<file path="config.mk">
export PLATFORM = asap7
export DESIGN_NAME = sgmii_an_cfg_rx
export DESIGN_NICKNAME = d
export VERILOG_FILES = /design/src/rtl/sgmii_an_cfg_rx.sv
export SDC_FILE = /design/constraint.sdc
export NUM_CORES = 1
export LEC_CHECK = 0
export BUFFER_PORTS_ARGS = -buffer_cell BUFx4_ASAP7_75t_R
export CELL_PAD_IN_SITES_DETAIL_PLACEMENT = 0
export CELL_PAD_IN_SITES_GLOBAL_PLACEMENT = 2
export CORE_MARGIN = 2.5
export CORE_UTILIZATION = 38
export CORNER = TC
export DETAILED_ROUTE_END_ITERATION = 7
export PLACE_DENSITY = 0.79
export RECOVER_POWER = 25
export SKIP_LAST_GASP = 1
export SYNTH_ARGS = -nofsm -noshare
export SYNTH_HDL_FRONTEND = slang
export SYNTH_SLANG_ARGS = --single-unit
</file>
<file path="constraint.sdc">
# times in ps, capacitances in fF
create_clock -name sgmii_clk_in -period 380 [get_ports sgmii_clk_in]
set_clock_uncertainty 5 [all_clocks]
set_input_delay 76 -clock sgmii_clk_in [delete_from_list [all_inputs] [get_ports sgmii_clk_in]]
set_output_delay 76 -clock sgmii_clk_in [all_outputs]
set_load 1 [all_outputs]
</file>
<file path="src/rtl/sgmii_an_cfg_rx.sv">
// SGMII receive auto-negotiation parser: finds /C/ and /I/ ordered sets,
// qualifies the link-partner config word and exposes its SGMII fields.
module sgmii_an_cfg_rx #(
  parameter int MATCH_COUNT = 3,
  parameter int CNT_W       = 4
) (
  input  logic        sgmii_clk_in,
  input  logic        reset_n,
  input  logic        rx_valid,
  input  logic [7:0]  rx_data,
  input  logic        rx_is_k,
  input  logic        rx_code_err,
  output logic        cfg_valid,
  output logic [15:0] cfg_word,
  output logic        ability_match,
  output logic        ack_match,
  output logic        idle_match,
  output logic        restart_seen,
  output logic        lp_link,
  output logic        lp_duplex,
  output logic [1:0]  lp_speed
);

  typedef enum logic [1:0] {
    HUNT   = 2'd0,
    COMMA  = 2'd1,
    CFG_LO = 2'd2,
    CFG_HI = 2'd3
  } state_t;

  localparam logic [CNT_W-1:0] CNT_ZERO = {CNT_W{1'b0}};
  localparam logic [CNT_W-1:0] CNT_ONE  = CNT_W'(1);
  localparam logic [CNT_W-1:0] CNT_MAX  = {CNT_W{1'b1}};
  localparam logic [CNT_W-1:0] MATCH_TH = CNT_W'(MATCH_COUNT);
  localparam logic [15:0]      ACK_MASK = 16'hBFFF;

  state_t           state_r;
  logic [7:0]       lo_r;
  logic [15:0]      prev_r;
  logic [CNT_W-1:0] cfg_cnt_r;
  logic [CNT_W-1:0] idle_cnt_r;

  logic             comma_s;
  logic             cfg_start_s;
  logic             idle_end_s;
  logic [15:0]      new_word_s;
  logic             new_run_s;
  logic [CNT_W-1:0] cfg_cnt_nxt_s;
  logic [CNT_W-1:0] idle_cnt_nxt_s;
  logic             ability_nxt_s;

  assign comma_s     = rx_is_k && (rx_data == 8'hBC);
  assign cfg_start_s = !rx_is_k && ((rx_data == 8'hB5) || (rx_data == 8'h42));
  assign idle_end_s  = !rx_is_k && ((rx_data == 8'hC5) || (rx_data == 8'h50));
  assign new_word_s  = {rx_data, lo_r};
  // Bit 14 (ack) is ignored when deciding whether two words belong to the same run.
  assign new_run_s   = (cfg_cnt_r == CNT_ZERO) ||
                       ((new_word_s & ACK_MASK) != (prev_r & ACK_MASK));

  // Next values of both match counters for a set completing this cycle.
  always_comb begin
    cfg_cnt_nxt_s  = CNT_ZERO;
    idle_cnt_nxt_s = CNT_ZERO;
    if (new_run_s) begin
      cfg_cnt_nxt_s = CNT_ONE;
    end else if (cfg_cnt_r == CNT_MAX) begin
      cfg_cnt_nxt_s = CNT_MAX;
    end else begin
      cfg_cnt_nxt_s = cfg_cnt_r + CNT_ONE;
    end
    if (idle_cnt_r == CNT_MAX) begin
      idle_cnt_nxt_s = CNT_MAX;
    end else begin
      idle_cnt_nxt_s = idle_cnt_r + CNT_ONE;
    end
    ability_nxt_s = (cfg_cnt_nxt_s >= MATCH_TH);
  end

  // Ordered-set FSM, match counters and all registered outputs.
  always_ff @(posedge sgmii_clk_in) begin
    if (!reset_n) begin
      state_r       <= HUNT;
      lo_r          <= 8'h00;
      prev_r        <= 16'h0000;
      cfg_cnt_r     <= CNT_ZERO;
      idle_cnt_r    <= CNT_ZERO;
      cfg_valid     <= 1'b0;
      cfg_word      <= 16'h0000;
      ability_match <= 1'b0;
      ack_match     <= 1'b0;
      idle_match    <= 1'b0;
      restart_seen  <= 1'b0;
      lp_link       <= 1'b0;
      lp_duplex     <= 1'b0;
      lp_speed      <= 2'b00;
    end else if (!rx_valid) begin
      cfg_valid    <= 1'b0;
      restart_seen <= 1'b0;
    end else if (rx_code_err) begin
      state_r       <= HUNT;
      cfg_cnt_r     <= CNT_ZERO;
      idle_cnt_r    <= CNT_ZERO;
      cfg_valid     <= 1'b0;
      restart_seen  <= 1'b0;
      ability_match <= 1'b0;
      ack_match     <= 1'b0;
      idle_match    <= 1'b0;
    end else begin
      cfg_valid    <= 1'b0;
      restart_seen <= 1'b0;
      case (state_r)
        HUNT: begin
          state_r <= comma_s ? COMMA : HUNT;
        end
        COMMA: begin
          if (comma_s) begin
            state_r <= COMMA;
          end else if (cfg_start_s) begin
            state_r <= CFG_LO;
          end else if (idle_end_s) begin
            state_r       <= HUNT;
            idle_cnt_r    <= idle_cnt_nxt_s;
            idle_match    <= (idle_cnt_nxt_s >= MATCH_TH);
            cfg_cnt_r     <= CNT_ZERO;
            ability_match <= 1'b0;
            ack_match     <= 1'b0;
          end else begin
            state_r <= HUNT;
          end
        end
        CFG_LO: begin
          if (comma_s) begin
            state_r <= COMMA;
          end else begin
            lo_r    <= rx_data;
            state_r <= CFG_HI;
          end
        end
        CFG_HI: begin
          if (comma_s) begin
            state_r <= COMMA;
          end else begin
            state_r       <= HUNT;
            cfg_valid     <= 1'b1;
            cfg_word      <= new_word_s;
            cfg_cnt_r     <= cfg_cnt_nxt_s;
            prev_r        <= new_run_s ? new_word_s : prev_r;
            idle_cnt_r    <= CNT_ZERO;
            idle_match    <= 1'b0;
            ability_match <= ability_nxt_s;
            ack_match     <= ability_nxt_s && rx_data[6];
            restart_seen  <= ability_nxt_s && !ability_match && (new_word_s == 16'h0000);
            if (ability_nxt_s) begin
              lp_link   <= rx_data[7];
              lp_duplex <= rx_data[4];
              lp_speed  <= rx_data[3:2];
            end else begin
              lp_link   <= lp_link;
              lp_duplex <= lp_duplex;
              lp_speed  <= lp_speed;
            end
          end
        end
        default: begin
          state_r <= HUNT;
        end
      endcase
    end
  end

endmodule

</file>
# Word level (Yosys, flattened, before mapping)
# Cells that the tools add are included.
[op_classes]
order_cmp = 2
bitwise_logic = 5
n_reduce_logical = 23
n_mux = 37
n_addsub = 2
n_eq_ne = 15
[op_table]
columns = ["op", "n"]
rows = [
  ["$mux 4", 13],
  ["$eq 8x8->1 const B", 3],
  ["$eq 8x7->1 const B", 2],
  ["$logic_not 16->1", 1],
  ["$pmux 4 s2", 2],
  ["$ne 15x15->1", 1],
  ["$mux 1", 14],
  ["$ne 3x3->1 const B", 4],
  ["$reduce_and 5->1", 2],
  ["$add 4x1->4 const B", 2],
  ["$eq 4x4->1 const B", 2],
  ["$ge 4x2->1 const B", 2],
  ["$mux 2", 4],
  ["$reduce_and 4->1", 2],
  ["$logic_and 1x1->1", 6],
  ["$pmux 1 s2", 3],
  ["$pmux 2 s3", 1],
  ["$reduce_and 6->1", 1],
  ["$not 1->1", 5],
  ["$reduce_or 5->1", 1],
  ["$eq 2x2->1 const B", 2],
  ["$logic_not 4->1", 1],
  ["$reduce_or 4->1", 1],
  ["$logic_or 1x1->1", 3],
  ["5 further kinds", 6],
]
[word_totals]
wordCells = 98
output_inout_bits = 25
reg_bits = 59

# Depth between registers and ports, before layout
# Gate-level depths: netlist (run 1).
[logic_depth]
depth_word = 8
depth_mapped = 10
depth_no_buf = 6

# Worst setup path before layout (run 1)
# Ideal clock, no wire load.
[synth_path]
path_kind = "input to register"
from = "input rx_data[0]"
to = "register idle_match"
setup_slack_ps = 31.0
stages = 10
n_path_buf = 4
arrival_time_ps = 323.8
t_required_ps = 354.9
setup_time_ps = 20.1
cell_sequence = "BUFx6f -> OR2x2 -> OR5x1 -> BUFx3 -> AO21x1 -> AO32x1 -> BUFx6f -> BUFx12f -> NAND2x1 -> OA211x2"
[synth_via]
elab_chain_cells = 5
[synth_lines]
columns = ["element", "line", "source"]
rows = [
  ["start: declaration", "10", "input logic [7:0] rx_data,"],
  ["$eq 8x8->1 (tied with other cells)", "54", "assign idle_end_s = !rx_is_k && ((rx_data == 8'hC5) || (rx_data == 8'h50));"],
  ["$logic_or 1x1->1, on equally long branches", "54, 53", ""],
  ["$logic_and 1x1->1, on equally long branches", "54, 53", ""],
  ["$ne 3x3->1 (no source line)", "n/a", ""],
  ["$reduce_and 6->1 (no source line) *", "n/a", ""],
  ["end signal: assignment", "123", "idle_match <= (idle_cnt_nxt_s >= MATCH_TH);"],
  ["end: declaration", "17", "output logic idle_match,"],
]
# Mark *: on every way between the ends. The rest lies on a longest branch, timed or not.
# A chain may end at the register's enable or synchronous reset.

# Worst setup path after layout (run 1)
[layout_path]
from = "register lo_r[6]"
to = "register prev_r[2]"
[layout_via]
elab_chain_cells = 3
[layout_lines]
columns = ["element", "line", "source"]
rows = [
  ["start: declaration", "38", "logic [7:0] lo_r;"],
  ["start signal: assignment", "135", "lo_r <= rx_data;"],
  ["$ne 15x15->1", "58", "((new_word_s & ACK_MASK) != (prev_r & ACK_MASK));"],
  ["$logic_or 1x1->1", "57", "assign new_run_s = (cfg_cnt_r == CNT_ZERO) ||"],
  ["$reduce_and 5->1 (no source line)", "n/a", ""],
  ["end signal: assignment", "147", "prev_r <= new_run_s ? new_word_s : prev_r;"],
  ["end: declaration", "39", "logic [15:0] prev_r;"],
]
# Every way passes these cells.

==> results.yml, run 1 <==
outcome:
  status: "finished clean"
final_layout:
  diodes: 0
  drive_above_1_share_pct: 38.4
  syn_to_final_growth_pct: 15.7
  nets: 371
  final_util_pct: 46.4
  final_common_cell: "DFFHQNx1"
  fillers: 581
  layout_common_cells: "58 x DFFHQNx1, 55 x INVx1, 46 x OA211x2, 37 x BUFx4, 36 x NAND2x1"
  multiInputGateArea_um2: 20.0
  seqCellArea_um2: 16.9
  layout.cells.non_filler: 436
floorplanning:
  die_h_um: 15.5
  initial_core_util_pct: 40.1
  core.rowCount: 37
  ioPinCount: 38
  dieArea_um2: 239
  coreArea_um2: 104
  die_w_um: 15.5
synthesis:
  synthTopCellsByArea: "DFFHQNx1 41%, OA211x2 13%, NAND2x1 7.6%"
  syn_inst: 323
  ys_seq_elements: 58
  synth.top_cell.area_share_pct: 40.7
  avgSynthCellArea_um2: 0.129
  yosysUniqueCellTypes: 30
  synth_area_um2: 41.5
  yosysTopAreaCell: "DFFHQNx1"
  ys_seq_area_share_pct: 40.7
  ys.warnings.count: 1
  syn_nets: 336
worst_setup_path:
  worst_setup_path_start_kind: "register"
  worstPathArrival_ps: 381
  critPathCaptureType: "register"
  crit_required_ps: 432
  rrSetupSlack_ps: 52
  critical_path_class: "register to register"
  cp_max_fo: 12
timing:
  slew_headroom_pct: 71.8
  fin_crit_ps: 328
  finalSetupViolCount: 0
  fin_crit_sh_pct: 86.4
  max_freq_mhz: 3050
  rsz0062_at_grt: "false"
  hold_slack_ps: 45.8
  finalHoldViolCount: 0
  worst_slew_pin_slew_ps: 90.4
  timing.final.ws_setup_ps: 51.7
  drv_slew: 0
  timing.setup.tns_ps: 0
grt:
  grt_max_degree: 52
  grt.total_usage_pct: 4.35
  overflow: 0
  grt_pass1_vias: 2608
  grt_pass1_wl_um: 1340
worst_hold_path:
  hp-class: "input port to register"
pwr:
  p_leak_uw: 0.0497
  peakVddDrop_mv: 2.99
  pwr_density_cell_nw_per_um2: 7350
cts:
  htreeDepth: 3
  clk_pin_slew_ps: 33
  numCtsBuffers: 9
  postCtsSetupBuffers: 0
  insertion_delay_ps: 63
  post_cts_resized: 0
  cts_tree: "built"
  cts_root_buffer: "BUFx2"
  clockBufferDepth: 2
  holdBufCountCts: 0
  clock-sinks: 58
job:
  cap_violations: 0
drt:
  wl_per_cell_um: 1.98
  num_vias: 2830
  ant_nets: 0
  dr.pass1.iters: 4
  drc: 0
  routed_wl_um: 862
  vias_per_cell: 6.49
  first_iter_violations: 80
placed_design:
  dp_cells: 421
  io_buffers: 37
  place_ws_ps: 14.8
  dpl.hpwl_um: 627
  gp_congestion: 0.534
## worst max-delay path, stage by stage, from the launching register on
cell	delay [ps]
DFFHQNx1	71
XOR2x2	34
OR4x1	43
OR5x1	61
NAND2x1	24
BUFx3	35
NAND2x1	12
OA211x2	36
## where the power goes
group          total (uW)  switching, uW  internal (uW)
Clock                 154           69.2           84.6
Sequential            180          0.285            180
Combinational        19.2           11.4           7.80
## final cells by class
type	count	share of cell area, %
Clock buffer	13	3.55
Clock inverter	2	0.303
Inverter	56	5.13
Multi-Input combinational cell	186	41.6
Sequential cell	58	35.2
Tap cell	74	4.49
Timing Repair Buffer	47	9.74
## final timing paths
path	cells past startpoint	endpoint	startpoint
worst max register to register	7	prev_r[2]	lo_r[6]
worst min register to register	1	cfg_word[11]	cfg_word[11]
worst min-delay path	2	lo_r[6]	rx_data[6]
worst max-delay path	7	prev_r[2]	lo_r[6]
## routing by layer
metal | part of all wire (%) | track usage [%] | wire length (um) | vias up
M7 | 0 | 0 | 0 | -
M6 | 0 | 0 | 0 | 0
M5 | 2.9 | 1.60 | 25 | 0
M4 | 9.4 | 2.22 | 81 | 26
M3 | 41 | 7.20 | 356 | 122
M2 | 46 | 10.4 | 399 | 1517
M1 | - | - | - | 1165
## registers in the layout, summed over array words and instances, names as in the netlist
register / count
ability_match: 1
ack_match: 1
cfg_cnt_r: 4
cfg_valid: 1
cfg_word: 16
idle_cnt_r: 4
idle_match: 1
lo_r: 8
lp_duplex: 1
lp_link: 1
lp_speed: 2
prev_r: 15
restart_seen: 1
state_r: 2
## synth_stat cells (all sizes together)
cell type,count
AND5,2
XNOR2,7
OAI22,3
XOR2,8
AO21,16
AND4,8
OR3,8
BUF,23
AOI21,1
AOI221,2
OA21,6
AND2,6
OA211,46
OAI21,3
NAND2,36
AND3,9
INV,56
OR2,2
NAND3,2
NOR2,8
OR5,3
DFFHQN,58
OR4,7
AO32,3
## cell families (layout without fill, tap and decap cells)
logic type	Yosys count	count (layout)	synth area share, %
AOI/OAI and AO/OA	80	80	21.8
xor gates and xnor gates	15	15	5.79
buffers and inverters	79	118	11.2
DFF	58	58	40.7
and+or+nand+nor	91	91	20.5
## per-stage QoR
step / instance area [um^2] / total power (uW)
after floorplan: 41.5 / 203
after global placement: 46.2 / 207
after global routing: 48.0 / 362
after CTS: 48.1 / 354
final: 48.0 / 353
after detailed placement: 46.2 / 207
(Power assumes the default switching activity.)
==> run 2: changes to the inputs <==
--- a/config.mk
+++ b/config.mk
@@ -9,10 +9,10 @@
 export CELL_PAD_IN_SITES_DETAIL_PLACEMENT = 0
 export CELL_PAD_IN_SITES_GLOBAL_PLACEMENT = 2
 export CORE_MARGIN = 2.5
-export CORE_UTILIZATION = 38
+export CORE_UTILIZATION = 41
 export CORNER = TC
 export DETAILED_ROUTE_END_ITERATION = 7
-export PLACE_DENSITY = 0.79
+export PLACE_DENSITY = 0.84
 export RECOVER_POWER = 25
 export SKIP_LAST_GASP = 1
 export SYNTH_ARGS = -nofsm -noshare
==> constraint.sdc (replaced) <==
# times in ps, capacitances in fF
create_clock -name sgmii_clk_in -period 420 [get_ports sgmii_clk_in]
set_clock_uncertainty 5 [all_clocks]
set_input_delay 84 -clock sgmii_clk_in [delete_from_list [all_inputs] [get_ports sgmii_clk_in]]
set_output_delay 84 -clock sgmii_clk_in [all_outputs]
set_load 1 [all_outputs]
==> results.yml, run 2 (synthesized netlist as in run 1, its figures left out) <==
job:
  cap_violations: 0
worst_setup_path:
  critPathCaptureType: "register"
  crit_top_cell: "NAND2x1"
  worst_setup_path_start_kind: "register"
  cpLargestDelayFamily: "simple AND/OR/NAND/NOR gates"
  r2r_end: "prev_r[13]"
  worstPathBufferInverterCount: 1
  crit_required_ps: 472
  critPathMaxStageDelay_ps: 71
  critical_path_class: "register to register"
  cpMaxStageDelayCell: "DFFHQNx1"
  reg2reg_from: "lo_r[1]"
  cp_max_fo: 30
  worstPathArrival_ps: 383
  rr_worst_depth: 7
  path_cells: "XOR2x2 -> OR4x1 -> OR5x1 -> NAND2x1 -> BUFx6f -> NAND2x1 -> OA211x2"
  cp_num_cells: 7
  rrSetupSlack_ps: 89
  crit_path_start: "lo_r[1]"
  setup.worst_path.end: "prev_r[13]"
floorplanning:
  die_w_um: 15.1
  die_h_um: 15.1
  coreArea_um2: 97.1
  initial_core_util_pct: 42.8
  ioPinCount: 38
  dieArea_um2: 227
  core.rowCount: 36
outcome:
  status: "finished clean"
cts:
  numCtsBuffers: 9
  clock-sinks: 58
  cts_root_buffer: "BUFx2"
  cts_tree: "built"
  postCtsSetupBuffers: 0
  clockBufferDepth: 2
  htreeDepth: 3
  insertion_delay_ps: 62
  holdBufCountCts: 0
  clk_pin_slew_ps: 31
  post_cts_resized: 0
timing:
  hold_slack_ps: 54.8
  worst_slew_pin_slew_ps: 88.7
  rsz0062_at_grt: "false"
  finalHoldViolCount: 0
  timing.setup.tns_ps: 0
  drv_slew: 0
  fin_crit_ps: 331
  slew_headroom_pct: 72.3
  finalSetupViolCount: 0
  max_freq_mhz: 3020
  fin_crit_sh_pct: 78.8
grt:
  grt_pass1_wl_um: 1340
  overflow: 0
  grt_max_degree: 52
  grt.total_usage_pct: 4.63
  grt_pass1_vias: 2527
pwr:
  peakVddDrop_mv: 1.83
  pwr_density_cell_nw_per_um2: 6140
  power_uw: 290
  p_leak_uw: 0.0482
final_layout:
  final_common_cell: "DFFHQNx1"
  nets: 367
  syn_to_final_growth_pct: 13.6
  largest_reg_flops: 16
  largest-register: "cfg_word"
  final_util_pct: 48.6
  diodes: 0
  layout_common_cells: "58 x DFFHQNx1, 55 x INVx1, 46 x OA211x2, 37 x BUFx4, 36 x NAND2x1"
  reg.largest.list: "cfg_word x16, prev_r x15, lo_r x8"
  drive_above_1_share_pct: 37.7
placed_design:
  dpl.hpwl_um: 610
  io_buffers: 37
  gp_congestion: 0.546
drt:
  ant_nets: 0
  routed_wl_um: 851
  top_layer: "M5"
  route.m4.wl_um: 82
  first_iter_violations: 89
  wl_per_cell_um: 1.98
  vias_per_cell: 6.53
  m2Wirelength_um: 392
  drc: 0
  dr_wl_m3_um: 347
  dr.pass1.iters: 4
  num_vias: 2808
worst_hold_path:
  hp-class: "register to register"
  worstHoldStart: "cfg_word[11]"
[run 2: worst min path at each step]
stage	to	slack, ps	cells past startpoint
6_report	cfg_word[11]	55	1
2_1_floorplan	cfg_word[11]	51	1
3_3_place_gp	cfg_word[11]	54	1
3_5_place_dp	cfg_word[11]	53	1
5_1_grt	lo_r[1]	50	2
4_1_cts	cfg_word[11]	54	1
[run 2: metal layers]
metal | vias to the layer above | GRT usage, %
M7 | - | 0
M5 | 0 | 1.95
M4 | 22 | 2.14
M6 | 0 | 0
M3 | 133 | 7.37
M1 | 1157 | -
M2 | 1496 | 11.4
[run 2: area by class of cell]
class / instances / area (um^2)
Tap cell: 72 / 2.10
Clock buffer: 14 / 1.33
Sequential cell: 58 / 16.9
Inverter: 56 / 2.46
Clock inverter: 1 / 0.0729
Timing Repair Buffer: 43 / 4.33
Multi-Input combinational cell: 186 / 20.0
Fill cell: 533 / 49.9
[run 2: power breakdown]
group          switching, uW  internal (uW)
clock                   58.8           51.0
sequential             0.267            163
combinational           10.3           6.71
total                   69.3            220
[run 2: stage by stage]
step                setup WS, ps  instance area (um^2)  cells
floorplan                   63.0                  41.5    323
global placement            40.4                  45.8    415
detailed placement          37.8                  45.8    415
CTS                         96.7                  47.2    430
global route                81.6                  47.2    430
finish                      88.9                  47.2    430
[run 2: worst reg2reg max path, stage delays in order (launching register included)]
cell      delay, ps
DFFHQNx1         71
XOR2x2           34
OR4x1            39
OR5x1            61
NAND2x1          20
BUFx6f           30
NAND2x1          28
OA211x2          37
==> run 3: changes to the inputs <==
--- a/config.mk
+++ b/config.mk
@@ -9,10 +9,10 @@
 export CELL_PAD_IN_SITES_DETAIL_PLACEMENT = 0
 export CELL_PAD_IN_SITES_GLOBAL_PLACEMENT = 2
 export CORE_MARGIN = 2.5
-export CORE_UTILIZATION = 41
+export CORE_UTILIZATION = 38
 export CORNER = TC
 export DETAILED_ROUTE_END_ITERATION = 7
-export PLACE_DENSITY = 0.84
+export PLACE_DENSITY = 0.79
 export RECOVER_POWER = 25
 export SKIP_LAST_GASP = 1
 export SYNTH_ARGS = -nofsm -noshare
==> constraint.sdc (replaced) <==
# times in ps, capacitances in fF
create_clock -name sgmii_clk_in -period 330 [get_ports sgmii_clk_in]
set_clock_uncertainty 5 [all_clocks]
set_input_delay 66 -clock sgmii_clk_in [delete_from_list [all_inputs] [get_ports sgmii_clk_in]]
set_output_delay 66 -clock sgmii_clk_in [all_outputs]
set_load 1 [all_outputs]
==> results.yml, run 3 (synthesized netlist as in run 1, its figures left out) <==
outcome:
  status: "finished clean"
drt:
  num_vias: 3029
  ant_nets: 0
  drc: 0
  dr.pass1.iters: 3
  routed_wl_um: 888
  first_iter_violations: 57
  wl_per_cell_um: 1.92
  vias_per_cell: 6.54
final_layout:
  final_common_cell: "DFFHQNx1"
  largest-register: "cfg_word"
  nets: 397
  final_util_pct: 48.5
  diodes: 0
  syn_to_final_growth_pct: 20.9
  largest_reg_flops: 16
  drive_above_1_share_pct: 43.2
  multiInputGateArea_um2: 20.1
  fillers: 573
  reg.largest.list: "cfg_word x16, prev_r x15, lo_r x8"
  layout_common_cells: "58 x DFFHQNx1, 55 x INVx1, 46 x OA211x2, 37 x BUFx4, 34 x NAND2x1"
  layout.cells.non_filler: 463
  seqCellArea_um2: 16.9
cts:
  cts_tree: "built"
  clk_pin_slew_ps: 30
  insertion_delay_ps: 61
  post_cts_resized: 0
  numCtsBuffers: 9
  clockBufferDepth: 2
  clock-sinks: 58
  htreeDepth: 3
  postCtsSetupBuffers: 0
  cts_root_buffer: "BUFx2"
  holdBufCountCts: 0
worst_setup_path:
  worstPathArrival_ps: 373
  rr_worst_depth: 7
  critPathMaxStageDelay_ps: 63
  crit_required_ps: 381
  path_cells: "XNOR2x2 -> OR4x1 -> OR5x1 -> NAND2x1 -> BUFx6f -> NAND2x1 -> OA211x2"
  critical_path_class: "register to register"
  rrSetupSlack_ps: 8
  cpLargestDelayFamily: "simple AND/OR/NAND/NOR gates"
  critPathCaptureType: "register"
  crit_top_cell: "NAND2x1"
  reg2reg_from: "prev_r[9]"
  worstPathBufferInverterCount: 1
  r2r_end: "prev_r[7]"
  cpMaxStageDelayCell: "DFFHQNx1"
  cp_max_fo: 14
  worst_setup_path_start_kind: "register"
timing:
  finalHoldViolCount: 0
  slew_headroom_pct: 73.5
  fin_crit_ps: 322
  finalSetupViolCount: 0
  rsz0062_at_grt: "false"
  hold_slack_ps: 39.3
  timing.final.ws_setup_ps: 8.18
  drv_slew: 0
  timing.setup.tns_ps: 0
  worst_slew_pin_slew_ps: 84.9
  max_freq_mhz: 3110
  fin_crit_sh_pct: 97.5
worst_hold_path:
  whs_endpoint: "lo_r[6]"
  worstHoldStart: "rx_data[6]"
  hold_path_depth: 2
  hp-class: "input port to register"
grt:
  grt_pass1_vias: 2684
  grt_max_degree: 33
  grt_pass1_wl_um: 1380
  overflow: 0
  grt.total_usage_pct: 4.46
pwr:
  p_comb_share_pct: 7.0
  p_clk_share_pct: 37.4
  p_sw_share_pct: 23.8
  peakVddDrop_mv: 2.22
  cell_internal_pwr_uw: 284
  p_leak_uw: 0.0538
  pwr-share-seq_pct: 55.6
  pwr_density_cell_nw_per_um2: 7420
  p_switching_uw: 88.6
placed_design:
  io_buffers: 37
  place_ws_ps: -16.5
  dpl.hpwl_um: 674
  dp_cells: 446
  gp_congestion: 0.545
floorplanning:
  ioPinCount: 38
  coreArea_um2: 104
  die_h_um: 15.5
  die_w_um: 15.5
  initial_core_util_pct: 40.1
  dieArea_um2: 239
  core.rowCount: 37
job:
  cap_violations: 0
run 3: worst max path at each step:
stage / start / endpoint / slack (ps) / cells past startpoint
6_report: prev_r[9] / prev_r[7] / 8 / 7
5_1_grt: prev_r[9] / prev_r[3] / 4 / 7
4_1_cts: prev_r[13] / prev_r[7] / 8 / 7
3_5_place_dp: rx_data[1] / cfg_cnt_r[3] / -16 / 7
3_3_place_gp: rx_data[1] / prev_r[1] / -15 / 8
2_1_floorplan: rx_data[0] / ability_match / -3 / 10
run 3: per-stage QoR:
step           cell area (um^2)  total power, uW
2_1_floorplan              41.8              235
3_3_place_gp               48.8              243
3_5_place_dp               48.8              243
4_1_cts                    50.2              375
5_1_grt                    50.2              383
6_report                   50.2              373
run 3: final cells by class:
| cell class | count | area share (%) |
|---|---|---|
| multi-input cells | 186 | 40.0 |
| inverters | 56 | 4.91 |
| flip-flops and latches | 58 | 33.7 |
| well taps | 74 | 4.30 |
| clock buffers | 15 | 2.70 |
| repair buffers | 73 | 14.3 |
| clock inverters | 1 | 0.145 |
run 3: worst reg2reg max path: cells and delay by family, from the launching register on:
family                    cells  stage delay [ps]
xor gates and xnor gates      1               39
buffers and inverters         1               28
DFF                           1               63
and+or+nand+nor               4              147
AOI/OAI and AO/OA             1               36
run 3: power groups by stage:
stage | Clock (uW) | Sequential [uW] | Combinational [uW]
after global placement | 0 | 216 | 26.1
after global routing | 149 | 207 | 27.3
final | 139 | 207 | 26.0
after detailed placement | 0 | 216 | 26.1
after CTS | 142 | 207 | 26.2
after floorplan | 0 | 216 | 18.1
run 3: per-layer routing:
layer / share of wire [%] / GRT usage (%) / routed length, um / up-vias
M5: 2.6 / 1.56 / 23 / 0
M7: 0 / 0 / 0 / -
M1: - / - / - / 1218
M6: 0 / 0 / 0 / 0
M4: 8.9 / 2.20 / 79 / 23
M3: 44 / 7.70 / 387 / 121
M2: 45 / 10.4 / 398 / 1667
